--- src/rtl/systolic_ctrl.sv ---
// systolic_ctrl: holds host-loaded A/B, streams skewed operands into a DIM x DIM output-stationary array, captures C and returns it one row per handshake (host: ld_*/start/busy/done/err/res_*, array: arr_*)
module systolic_ctrl #(
  parameter int DATA_W  = 16,
  parameter int DIM     = 3,
  parameter int TIMEOUT = 32
) (
  input  logic                        clk,
  input  logic                        rst,
  input  logic                        ld_en,
  input  logic                        ld_sel,
  input  logic [$clog2(DIM)-1:0]      ld_row,
  input  logic [DIM*DATA_W-1:0]       ld_data,
  input  logic                        start,
  output logic                        busy,
  output logic                        done,
  output logic                        err,
  output logic                        arr_rst_n,
  output logic [DIM*DATA_W-1:0]       arr_a,
  output logic [DIM*DATA_W-1:0]       arr_b,
  output logic                        arr_valid,
  input  logic [DIM*DIM*2*DATA_W-1:0] arr_c,
  input  logic                        arr_valid_out,
  output logic [DIM*2*DATA_W-1:0]     res_data,
  output logic [$clog2(DIM)-1:0]      res_row,
  output logic                        res_valid,
  output logic                        res_last,
  input  logic                        res_ready
);
  localparam int RW = $clog2(DIM);
  localparam int CW = $clog2(TIMEOUT + 2*DIM);
  localparam int RS = DIM*2*DATA_W;
  typedef enum logic [2:0] {S_IDLE, S_CLEAR, S_FEED, S_DRAIN, S_OUT} state_t;
  state_t                r_state;
  logic [CW-1:0]         r_cnt;
  logic [DATA_W-1:0]     r_a [DIM][DIM];
  logic [DATA_W-1:0]     r_b [DIM][DIM];
  logic [RS-1:0]         r_c [DIM];
  logic [CW-1:0]         w_cnt_nxt;
  logic [DIM*DATA_W-1:0] w_a;
  logic [DIM*DATA_W-1:0] w_b;
  logic                  w_cap;
  logic                  w_feed_end;
  assign busy       = r_state != S_IDLE;
  assign res_last   = res_valid && res_row == RW'(DIM-1);
  assign res_data   = res_valid ? r_c[res_row] : '0;
  assign w_feed_end = r_cnt == CW'(2*DIM-2);
  assign w_cap      = r_state == S_DRAIN && (arr_valid_out || r_cnt == CW'(TIMEOUT-1));
  // operands are registered one cycle ahead, so the skew is computed for the count about to be shown
  always_comb begin
    w_cnt_nxt = r_state == S_CLEAR ? '0 : r_cnt + 1'b1;
    w_a = '0;
    w_b = '0;
    for (int i = 0; i < DIM; i++)
      for (int k = 0; k < DIM; k++)
        if (CW'(i + k) == w_cnt_nxt) begin
          w_a[i*DATA_W +: DATA_W] = r_a[i][k];
          w_b[i*DATA_W +: DATA_W] = r_b[k][i];
        end
  end
  always_ff @(posedge clk) begin
    if (r_state == S_IDLE && ld_en)
      for (int k = 0; k < DIM; k++)
        if (ld_sel) r_b[ld_row][k] <= ld_data[k*DATA_W +: DATA_W];
        else r_a[ld_row][k] <= ld_data[k*DATA_W +: DATA_W];
    if (w_cap)
      for (int i = 0; i < DIM; i++) r_c[i] <= arr_c[i*RS +: RS];
  end
  always_ff @(posedge clk) begin
    if (rst) begin
      r_state   <= S_IDLE;
      r_cnt     <= '0;
      done      <= 1'b0;
      err       <= 1'b0;
      arr_rst_n <= 1'b0;
      arr_a     <= '0;
      arr_b     <= '0;
      arr_valid <= 1'b0;
      res_valid <= 1'b0;
      res_row   <= '0;
    end else begin
      done <= 1'b0;
      case (r_state)
        S_IDLE: begin
          arr_rst_n <= !start;
          if (start) begin
            err     <= 1'b0;
            r_state <= S_CLEAR;
          end
        end
        S_CLEAR: begin
          arr_rst_n <= 1'b1;
          arr_valid <= 1'b1;
          arr_a     <= w_a;
          arr_b     <= w_b;
          r_cnt     <= '0;
          r_state   <= S_FEED;
        end
        S_FEED: begin
          arr_valid <= !w_feed_end;
          arr_a     <= w_feed_end ? '0 : w_a;
          arr_b     <= w_feed_end ? '0 : w_b;
          r_cnt     <= w_feed_end ? '0 : w_cnt_nxt;
          r_state   <= w_feed_end ? S_DRAIN : S_FEED;
        end
        S_DRAIN: begin
          r_cnt <= r_cnt + 1'b1;
          if (w_cap) begin
            err       <= !arr_valid_out;
            res_valid <= 1'b1;
            res_row   <= '0;
            r_state   <= S_OUT;
          end
        end
        S_OUT: begin
          if (res_ready) begin
            res_row <= res_last ? '0 : res_row + 1'b1;
            if (res_last) begin
              res_valid <= 1'b0;
              done      <= 1'b1;
              r_state   <= S_IDLE;
            end
          end
        end
        default: r_state <= S_IDLE;
      endcase
    end
  end
endmodule

--- config.mk ---
export PLATFORM = ihp-sg13g2
export DESIGN_NAME = systolic_ctrl
export DESIGN_NICKNAME = d
export VERILOG_FILES = /design/src/rtl/systolic_ctrl.sv
export SDC_FILE = /design/constraint.sdc
export NUM_CORES = 1
export LEC_CHECK = 0
export BUFFER_PORTS_ARGS = -buffer_cell sg13g2_buf_2
export CORE_AREA = 18 18 329 332
export CTS_CLUSTER_SIZE = 6
export DETAILED_ROUTE_END_ITERATION = 10
export DIE_AREA = 0 0 347 350
export GPL_TIMING_DRIVEN = 0
export PLACE_DENSITY_LB_ADDON = 0.12
export SKIP_LAST_GASP = 1
export SLEW_MARGIN = 25
export SYNTH_ARGS = -nofsm -noshare
export SYNTH_HDL_FRONTEND = slang
export SYNTH_SLANG_ARGS = --single-unit
--- constraint.sdc ---
create_clock -name clk -period 1.8 [get_ports clk]
set_input_delay 0.36 -clock clk [delete_from_list [all_inputs] [get_ports clk]]
set_output_delay 0.36 -clock clk [all_outputs]
set_load 0.03 [all_outputs]
# ---- Word level (Yosys, flattened, before mapping)
# Memories as Yosys holds them, arrays and structs flattened. A register that Yosys moved wholly into a read port is not among the register bits.
# Index checks and enable logic that the tools add are counted.
dict set report classes {
  add_sub_neg 2
  n_eq_ne 15
  n_mux 56
  n_bitwise 2
  reduce_logical 20
}
# op count
set op_table {}
lappend op_table {{$mux 16} 18}
lappend op_table {{$pmux 48 s2} 2}
lappend op_table {{$mux 48} 2}
lappend op_table {{$mux 96} 1}
lappend op_table {{$pmux 6 s3} 1}
lappend op_table {{$mux 1} 15}
lappend op_table {{$pmux 3 s5} 1}
lappend op_table {{$eq 2x6->1 const A} 2}
lappend op_table {{$mux 3} 4}
lappend op_table {{$mux 6} 2}
lappend op_table {{$mux 2} 5}
lappend op_table {{$ne 2x2->1 const B} 4}
lappend op_table {{$pmux 1 s2} 4}
lappend op_table {{$reduce_and 4->1} 2}
lappend op_table {{$reduce_bool 2->1} 4}
lappend op_table {{$add 6x1->6 const B} 1}
lappend op_table {{$eq 1x6->1 const A} 1}
lappend op_table {{$eq 3x2->1 const B} 2}
lappend op_table {{$eq 3x6->1 const A} 1}
lappend op_table {{$eq 6x3->1 const B} 1}
lappend op_table {{$eq 6x5->1 const B} 1}
lappend op_table {{$logic_not 6->1} 1}
lappend op_table {{$reduce_and 3->1} 2}
lappend op_table {{$reduce_bool 3->1} 2}
lappend op_table {{11 further kinds} 16}
dict set report word_totals {
  reg_bits 112
  mem_bits_rw 576
  in_bits 345
  out_inout_bits 201
  wordCells 108
  memories 3
}
# memory depth width read_ports rd_clocked_by_memory_dff wr line_no
set mem_list {}
lappend mem_list {r_c 3 96 1 1 3 37} ;# logic [RS-1:0] r_c [DIM];
lappend mem_list {r_a 3 48 3 0 1 35} ;# logic [DATA_W-1:0] r_a [DIM][DIM];
lappend mem_list {r_b 3 48 3 0 1 36} ;# logic [DATA_W-1:0] r_b [DIM][DIM];

# ---- Logic depth before layout (Yosys ltp)
# Gate-level depths: netlist of the first run.
dict set report depth {
  word_depth 8
  mapped_depth 9
  depth_no_buf 5
}

# ---- Least setup slack after synthesis of the first run
# Ideal clock, no wire load.
dict set report synth_path {
  path_kind {reg-to-output}
  start {register res_valid}
  end {output port res_data[65]}
  arrival_ns 0.975
  required_ns 1.440
  slack_ns 0.465
  stages_incl_launch_ff 5
  n_path_buf 3
  cell_sequence {dfrbpq_1 -> buf_1 -> buf_1 -> buf_1 -> nor2b_1}
}
dict set report synth_via {
  elab_chain_len 1
}
# item line_no
set synth_lines {}
lappend synth_lines {{from (decl)} 25} ;# output logic res_valid,
lappend synth_lines {{from (signal assigned)} 78} ;# res_valid <= 1'b0;
lappend synth_lines {{from (signal assigned)} 109} ;# res_valid <= 1'b1;
lappend synth_lines {{from (signal assigned)} 118} ;# res_valid <= 1'b0;
lappend synth_lines {{$mux 96} 45} ;# assign res_data = res_valid ? r_c[res_row] : '0;
lappend synth_lines {{to (decl)} 23} ;# output logic [DIM*2*DATA_W-1:0] res_data,
# No other way between the ends.

==> results of run 1 <==
-- sequential cells by signal, summed over array words and instances, names as in the netlist, 2 cells and up, named ones only --
register  count
res_row       2
r_b         144
arr_b        48
r_a         144
arr_a        48
r_c         288
r_state       3
r_cnt         6
-- cells by family after synthesis --
kind of cell	after synthesis
buffers and inverters	275
xor gates and xnor gates	1
and+or+nand+nor	452
other	1
muxes	736
AOI/OAI and AO/OA	355
DFF	690
-- repair_timing --
action | CTS | global route
setup endpoints to repair | 167 | 376
pin swaps | 11 | 37
resized for setup | 171 | 104
setup buffers | 5 | 7
endpoints found under the hold margin | 0 | 0
-- area by class of cell --
type	count	area share, %
Sequential cell	690	42.7
Multi-Input combinational cell	1544	26.8
Clock buffer	177	10.2
Timing Repair Buffer	690	8.88
Tie cell	690	6.33
Buffer	259	5.04
Inverter	12	0.0895
-- cells in the mapped netlist (5+ instances only) --
| library cell | instances |
|---|---|
| a21oi_1 | 112 |
| a22oi_1 | 163 |
| and2_1 | 66 |
| and3_1 | 35 |
| buf_1 | 143 |
| buf_16 | 27 |
| buf_2 | 46 |
| buf_4 | 24 |
| buf_8 | 23 |
| dfrbpq_1 | 690 |
| inv_1 | 12 |
| mux2_1 | 736 |
| nand2_1 | 72 |
| nand2b_1 | 5 |
| nand3_1 | 37 |
| nand4_1 | 36 |
| nor2_1 | 14 |
| nor2b_1 | 101 |
| o21ai_1 | 76 |
| or2_1 | 70 |
-- layer usage --
| layer | routed length [um] | track usage, % | share of wire [%] | vias to the layer above |
|---|---|---|---|---|
| Metal1 | - | - | - | 11900 |
| Metal2 | 79200 | 38.6 | 53 | 12000 |
| Metal3 | 63700 | 23.7 | 42 | 843 |
| Metal4 | 7220 | 1.23 | 4.8 | 13 |
| Metal5 | 88 | 0 | 0.059 | - |
-- power groups by stage --
stage | logic [mW] | clock network, mW | registers [mW]
3_3_place_gp | 4.71 | 0 | 26.9
6_report | 5.20 | 20.0 | 27.1
4_1_cts | 5.08 | 19.9 | 27.0
3_5_place_dp | 4.93 | 0 | 27.1
2_1_floorplan | 3.53 | 0 | 26.7
5_1_grt | 5.58 | 20.5 | 27.3
-- worst max-delay path, cell delays in order (launching register included) --
cell and delay (ps):
dfrbpq_2 230, nor2_2 100, buf_8 110, buf_16 70
buf_16 70, buf_8 80, buf_16 70, a22oi_1 110
nor2b_2 110, buf_8 110
-- through the flow --
stage          cell area, um2  setup TNS [ps]
2_1_floorplan           63500               0
3_3_place_gp            68000               0
3_5_place_dp            69400          -42070
4_1_cts                 78300           -1470
5_1_grt                 79100           -5160
6_report                79100           -20.3
-- worst max-delay path by stage --
stage               startpoint           end  slack, ps  depth (start not counted)
finish               flip-flop  res_data[87]        -20                          9
global placement     flip-flop  res_data[64]         20                          7
detailed placement       ld_en    r_a[0][37]       -490                         10
floorplan            res_valid  res_data[65]        470                          4
CTS                  flip-flop  res_data[55]        -80                          9
global route         flip-flop  res_data[10]       -110                          6
==> results.toml, run 1 <==
[run]
drv_cap = 0

[timing]
period_share_pct = 101
max_freq_ghz = 0.550
worst_pin_slew_ps = 369
post-route-worst-setup-slack_ps = -16.9
hold_slack_ps = 115
setup_viol = 2
min_period_ps = 1820
drv_fanout = 1
hold_violations = 0
skew_ps = 7.84
slew_violations = 0
rsz0062_at_grt = "yes"
relSlewSlack_pct = 85.3

[route]
totalWireLength_um = 150000
viasPerCell = 6.09
post_drt_wl_per_cell_um = 37.0
post-route-drc-count = 0
vias = 24700
drt-pass1-iter-count = 5
drtAntennaViolNets = 0
drtIter0Drc = 1594

[clock_tree]
cts_tree = "built"
cts_buffers = 164
clk_path_buf_depth = 4
cts_root_buf = "buf_16"
htree_levels = 5
postCtsHoldBufs = 0
clock-sinks = 690
clkTransAtPathRegs_ps = 20
clk_latency_ps = 400

[placed_design]
hpwl_um = 114000
routabilityCongestion = 0.597
dp.cells = 3878
io_buffers = 496
place_ws_ps = -490

[power]
power.clock.fraction_pct = 38.2
ir_worst_vdd_mv = 8.43
p_int_mw = 42.9
cellLeakagePower_nw = 1860
seq_power_share_pct = 51.8
power.total_mw = 52.2
swShare_pct = 17.9
p_comb_share_pct = 9.9
p_sw_mw = 9.35
power_density_mw_per_mm2 = 660

[floorplanning]
start_util_pct = 60.8
die_area_mm2 = 0.121
io_pins = 546
die_x_um = 347
fp-row-count = 82
coreArea_mm2 = 0.0963
n_tap_cell = 0
fp.dieH_um = 350

[final_layout]
mostFrequentLayoutCells = "mux2_1, tiehi, dfrbpq_1"
utilization_pct = 82.2
fin_nets = 4396
antennaDiodeCount = 0
area_growth_pct = 35.1
multiInputGateArea_mm2 = 0.0212
drive_gt1_share_pct = 22.7
fillers = 3133
ff_latch_area_mm2 = 0.0338
instances_no_fill = 4062
mostFrequentLayoutCell = "mux2_1"

[synthesis]
yosys.area_share.simple_pct = 7.15
ys_types = 33
synth_mux_area_share_pct = 22.8
syn_area_mm2 = 0.0585
ys_seq_elements = 690
syn_inst = 2510
synth_warnings = 2
yosys_most_used_dff = "dfrbpq_1"
synth_comb_area_leader = "multiplexers"
synth.largest_area_cell = "dfrbpq_1"
avgSynthCellArea_um2 = 23.3
yosys.area.top_type_share_pct = 57.8
synth_xor_area_share_pct = 0.0248
synth.area.top_cells = "dfrbpq_1, mux2_1, a22oi_1"
synth-seq-area-share_pct = 57.8
synth_compound_area_share_pct = 6.03

[outcome]
status = "finished with violations"
violations = "fanout limit, setup timing"

[worst_setup_path]
crit_required_ps = 1440
crit_path_end_kind = "output port"
r2r-end = "r_a[0][44]"
start_kind = "flip-flop"
r2r_cells = 12
ff2ff_setup_slack_ps = 50
r2r_start = "r_state[0]"
critPathArrivalTime_ps = 1460
worstSetupPathType = "flip-flop to output port"
worst-path-max-fanout = 8

[grt]
overflow = 0
grt_use_total_pct = 15.5
grt_pass1_wl_um = 211000
grt_start_max_net_pins = 17
antenna_found_initial = 0
grt_pass1_vias = 25300

[min_path]
worstHoldStart = "arr_valid_out"
whs_endpoint = "err"
hold_path.class = "input pin to flip-flop"
whs_path_depth = 2
Power figures use the tool's default switching activity.
==> run 2: changes to the inputs <==
==> constraint.sdc (replaced) <==
create_clock -name clk -period 1.8 [get_ports clk]
set_input_delay 0.36 -clock clk [delete_from_list [all_inputs] [get_ports clk]]
set_output_delay 0.36 -clock clk [all_outputs]
set_load 0.005 [all_outputs]
==> run 2 against run 1 <==
  * Total power shrank 0.29%
  * The run still ends with fanout limit, setup timing unresolved
  * Die area unchanged
  * Critical endpoint is now res_data[67]
  * Critical path type unchanged
  * Global-route usage hardly changed
  * Highest routed layer unchanged
==> results.toml, run 2 (synthesis gave the netlist of run 1 again) <==
[grt]
overflow = 0
antenna_found_initial = 0
grt_pass1_vias = 25300
grt_start_max_net_pins = 17
grt_use_total_pct = 15.4
grt_pass1_wl_um = 211000

[final_layout]
ff_latch_area_mm2 = 0.0338
instances_no_fill = 4063
antennaDiodeCount = 0
top_register = "r_c"
drive_gt1_share_pct = 22.6
largest_reg_flops = 288
mostFrequentLayoutCell = "mux2_1"
mostFrequentLayoutCells = "mux2_1, tiehi, dfrbpq_1"
multiInputGateArea_mm2 = 0.0212
fin_nets = 4397
reg_top3 = "r_c x288, r_a x144, r_b x144"
area_growth_pct = 34.6
fillers = 3174

[floorplanning]
die_area_mm2 = 0.121
coreArea_mm2 = 0.0963
fp.dieH_um = 350
start_util_pct = 60.8
io_pins = 546
fp-row-count = 82
n_tap_cell = 0
die_x_um = 347

[timing]
hold_violations = 0
drv_fanout = 1
slew_violations = 0
min_period_ps = 1810
worst_pin_slew_ps = 391
period_share_pct = 100
setup_viol = 1
max_freq_ghz = 0.553
rsz0062_at_grt = "yes"
skew_ps = 10.9
relSlewSlack_pct = 84.4
hold_slack_ps = 113
post-route-worst-setup-slack_ps = -7.85

[route]
drt-pass1-iter-count = 5
wl_metal2_um = 78800
drtAntennaViolNets = 0
post-route-drc-count = 0
vias = 24800
post_drt_wl_per_cell_um = 36.9
viasPerCell = 6.09
drtIter0Drc = 1576
top_layer_used = "Metal5"
route.metal4.wl_um = 7270
totalWireLength_um = 150000
wl_metal3_um = 63600

[worst_setup_path]
critPathSlowestCell = "dfrbpq_2"
worst-path-max-fanout = 6
worst-path-buf-inv = 5
slowest_delay_ps = 240
crit_required_ps = 1440
cp_top_family = "buffers and inverters"
worstSetupPathType = "flip-flop to output port"
critPathArrivalTime_ps = 1450
crit_top_cell = "buf_16"
crit_path_end_kind = "output port"
start_kind = "flip-flop"
crit_chain = "buf_8 -> buf_16 -> buf_16 -> buf_1 -> mux2_1 -> a22oi_1 -> nor2b_1 -> buf_2"

[clock_tree]
cts_root_buf = "buf_16"
clk_latency_ps = 400
clock-sinks = 690
cts_buffers = 164
clkTransAtPathRegs_ps = 20
postCtsHoldBufs = 0
clk_path_buf_depth = 4
cts_tree = "built"
htree_levels = 5

[power]
cellLeakagePower_nw = 1870
power.total_mw = 52.1
power_density_mw_per_mm2 = 661
ir_worst_vdd_mv = 8.43

[run]
drv_cap = 0

[placed_design]
io_buffers = 496
hpwl_um = 114000
place_ws_ps = -490
routabilityCongestion = 0.597
dp.cells = 3878

[outcome]
status = "finished with violations"
violations = "fanout limit, setup timing"

[min_path]
hold_path.class = "input pin to flip-flop"
==> run 2: through the flow <==
step	area (um2)	TNS, ps	utilization [%]
finish	78800	-7.85	81.8
global route	78800	-2140	81.8
CTS	78200	-426	81.2
detailed placement	69400	-40650	72.1
global placement	68000	0	70.7
floorplan	63500	0	-
==> run 2: final cells by class <==
class | instances | share of cell area [%]
inverter | 12 | 0.0898
clock buffer | 177 | 10.2
multi-input combinational | 1544 | 26.9
tie | 690 | 6.36
sequential | 690 | 42.9
timing repair buffer | 691 | 8.57
buffer | 259 | 5.01
==> run 2: worst paths after layout <==
check / from / endpoint / slack (ps) / cells after the start
min reg2reg: arr_a[18] / arr_a[18] / 290 / 2
max reg2reg: r_cnt[5] / r_c[1][74] / 80 / 11
min: arr_valid_out / err / 110 / 2
max: flip-flop / res_data[67] / -8 / 8
==> run 2: repair_timing <==
action                     4_1_cts  5_1_grt
resized for setup              132       94
pin swaps                        5       39
setup buffers                    5        7
setup endpoints to repair      166      370
hold endpoints to repair         0        0
==> run 2: power by group <==
| group | total (mW) | internal [mW] | switching (mW) |
|---|---|---|---|
| sequential | 27.1 | 25.7 | 1.39 |
| combinational | 5.03 | 2.93 | 2.10 |
| clock | 20.0 | 14.3 | 5.72 |
==> run 2: routing by layer <==
layer,global-route usage [%],vias up
Metal5,0,-
Metal4,1.23,14
Metal3,23.7,824
Metal2,38.6,12000
Metal1,-,11900
==> run 3: changes to the inputs <==
--- a/config.mk
+++ b/config.mk
@@ -5,11 +5,11 @@
 export SDC_FILE = /design/constraint.sdc
 export NUM_CORES = 1
 export LEC_CHECK = 0
+export ABC_AREA = 1
 export BUFFER_PORTS_ARGS = -buffer_cell sg13g2_buf_2
-export CORE_AREA = 18 18 329 332
-export CTS_CLUSTER_SIZE = 6
+export CORE_AREA = 18 18 333 336
 export DETAILED_ROUTE_END_ITERATION = 10
-export DIE_AREA = 0 0 347 350
+export DIE_AREA = 0 0 351 354
 export GPL_TIMING_DRIVEN = 0
 export PLACE_DENSITY_LB_ADDON = 0.12
 export SKIP_LAST_GASP = 1
==> run 3 against run 2 <==
  * The run ends with fanout limit unresolved
  * Clock power shrank 31%
  * Final area down 0.13%
  * Critical path depth stayed put
  * Synthesized cell count rose by 31%
  * Critical endpoint is now res_data[58]
  * Fmax increased by 2.4%
  * Clock skew up 0.68 ps
==> results.toml, run 3 <==
[clock_tree]
clk_latency_ps = 360
clock-sinks = 690
htree_levels = 4
cts_buffers = 104
clk_path_buf_depth = 3
postCtsHoldBufs = 0
clkTransAtPathRegs_ps = 20
cts_root_buf = "buf_16"
cts_tree = "built"

[grt]
grtUsagemetal4_pct = 1.17
grt_start_max_net_pins = 17
antenna_found_initial = 0
grt_pass1_wl_um = 229000
grt_pass1_vias = 28700
gr-usage-metal2_pct = 37.1
grt_use_total_pct = 16.3
top_usage_layer = "Metal2"
overflow = 0
metal3_usage_pct = 27.6

[power]
power_density_mw_per_mm2 = 748
power.total_mw = 58.8
cellLeakagePower_nw = 1890
ir_worst_vdd_mv = 17.0

[floorplanning]
fp.dieH_um = 354
die_x_um = 351
start_util_pct = 60.6
die_area_mm2 = 0.124
n_tap_cell = 0
fp-row-count = 83
io_pins = 546
coreArea_mm2 = 0.0986

[synthesis]
syn_area_mm2 = 0.0598
ys_seq_elements = 690
synth_top_cells_by_count = "dfrbpq_1, nand2_1, o21ai_1, mux2_1, nand4_1"
ys_types = 31
synth-seq-area-share_pct = 56.5
synth.largest_area_cell = "dfrbpq_1"
synth.most_common_cell = "dfrbpq_1"
yosys.area.top_type_share_pct = 56.5
synth.area.top_cells = "dfrbpq_1, mux2_1, nand2_1"
yosys_most_used_dff = "dfrbpq_1"
syn_inst = 3286
avgSynthCellArea_um2 = 18.2
synth_warnings = 2

[timing]
setup_tns_ps = 0
relSlewSlack_pct = 85.2
max_freq_ghz = 0.567
rsz0062_at_grt = "yes"
skew_ps = 11.5
slew_violations = 0
min_period_ps = 1760
worst_pin_slew_ps = 370
setup_viol = 0
period_share_pct = 98.0
drv_fanout = 1
hold_violations = 0

[worst_setup_path]
critPathArrivalTime_ps = 1400
crit_path_end_kind = "output port"
start_kind = "flip-flop"
worstSetupPathType = "flip-flop to output port"
crit_required_ps = 1440
worst-path-max-fanout = 8

[route]
viasPerCell = 5.92
drtIter0Drc = 2130
vias = 29100
totalWireLength_um = 163000
drtAntennaViolNets = 0
drt-pass1-iter-count = 5
post-route-drc-count = 0
post_drt_wl_per_cell_um = 33.3

[final_layout]
mostFrequentLayoutCell = "tiehi"
antennaDiodeCount = 0
top_register = "r_c"
area_growth_pct = 31.6
largest_reg_flops = 288
mostFrequentLayoutCells = "tiehi, dfrbpq_1, buf_2"
fin_nets = 5249
reg_top3 = "r_c x288, r_a x144, r_b x144"
drive_gt1_share_pct = 22.9

[outcome]
status = "finished with violations"
violations = "fanout limit"

[run]
drv_cap = 0

[placed_design]
hpwl_um = 126000
io_buffers = 544
routabilityCongestion = 0.531

[min_path]
hold_path.class = "input pin to flip-flop"
-- run 3: cell count changes in the layout (fill, tap and decap cells not counted), sizes merged, moves of 70 or more --
| cell | previous run | this run |
|---|---|---|
| nor2 | 15 | 149 |
| mux2 | 736 | 288 |
| nand4 | 36 | 225 |
| a21oi | 112 | 204 |
| buf | 1127 | 1212 |
| a22oi | 163 | 1 |
| nand2 | 73 | 574 |
| nand2b | 5 | 193 |
| inv | 12 | 140 |
| o21ai | 76 | 325 |
| or2 | 70 | 0 |
-- run 3: final timing paths --
path | from | end | slack [ps] | depth (start not counted)
max | flip-flop | res_data[58] | 40 | 8
max reg2reg | r_cnt[1] | arr_a[14] | 70 | 17
min | start | arr_rst_n | 160 | 2
min reg2reg | r_b[1][38] | r_b[1][38] | 290 | 2
-- run 3: worst max-delay path, cell delays in order (launching register included) --
cell	delay [ps]
dfrbpq_2	190
inv_4	40
buf_2	110
buf_8	100
buf_1	140
buf_8	120
nand3_1	140
a21oi_1	120
buf_2	100
-- run 3: layout make-up --
cell class / instances / area, um2
Sequential cell: 690 / 33800
Buffer: 271 / 3810
Multi-Input combinational cell: 2180 / 22000
Timing Repair Buffer: 827 / 8090
Fill cell: 3811 / 20000
Inverter: 140 / 787
Clock buffer: 114 / 5170
Tie cell: 690 / 5010
-- run 3: power by group --
part	switching (mW)	internal, mW	total [mW]
Clock	4.71	9.18	13.9
Combinational	5.93	5.89	11.8
Sequential	2.58	30.5	33.1
-- run 3: routing by layer --
layer	part of all wire (%)	routed length, um
Metal5	0.12	190
Metal4	6.1	9980
Metal3	46	76000
Metal2	47	77300
-- run 3: stage by stage --
step / area, um2 / hold WS [ps] / setup slack (ps) / util, % / instances
floorplan: 64800 / 266 / 567 / - / 3975
global placement: 69700 / 276 / -100 / 70.7 / 4519
detailed placement: 71500 / 281 / -737 / 72.5 / 4770
CTS: 77400 / 109 / -19.0 / 78.4 / 4896
global route: 78700 / 94.4 / -106 / 79.8 / 4912
finish: 78700 / 157 / 35.2 / 79.8 / 4912
-- run 3: cell families (layout without fill, tap and decap cells) --
group,Yosys count,after routing,synth area share (%)
buffers and inverters,415,1352,7.14
multiplexers,288,288,8.74
XOR/XNOR,1,1,0.0243
AO/OA/AOI/OAI,532,532,8.09
flip-flops,690,690,56.5
AND/OR/NAND/NOR,1359,1359,19.4
other,1,690,0.0121
-- run 3: repair_timing --
action / in CTS / in global routing
resized for setup: 145 / 224
setup endpoints to repair: 238 / 368
endpoints found under the hold margin: 0 / 0
pin swaps: 8 / 54
gates cloned: 0 / 0
setup buffers: 13 / 19
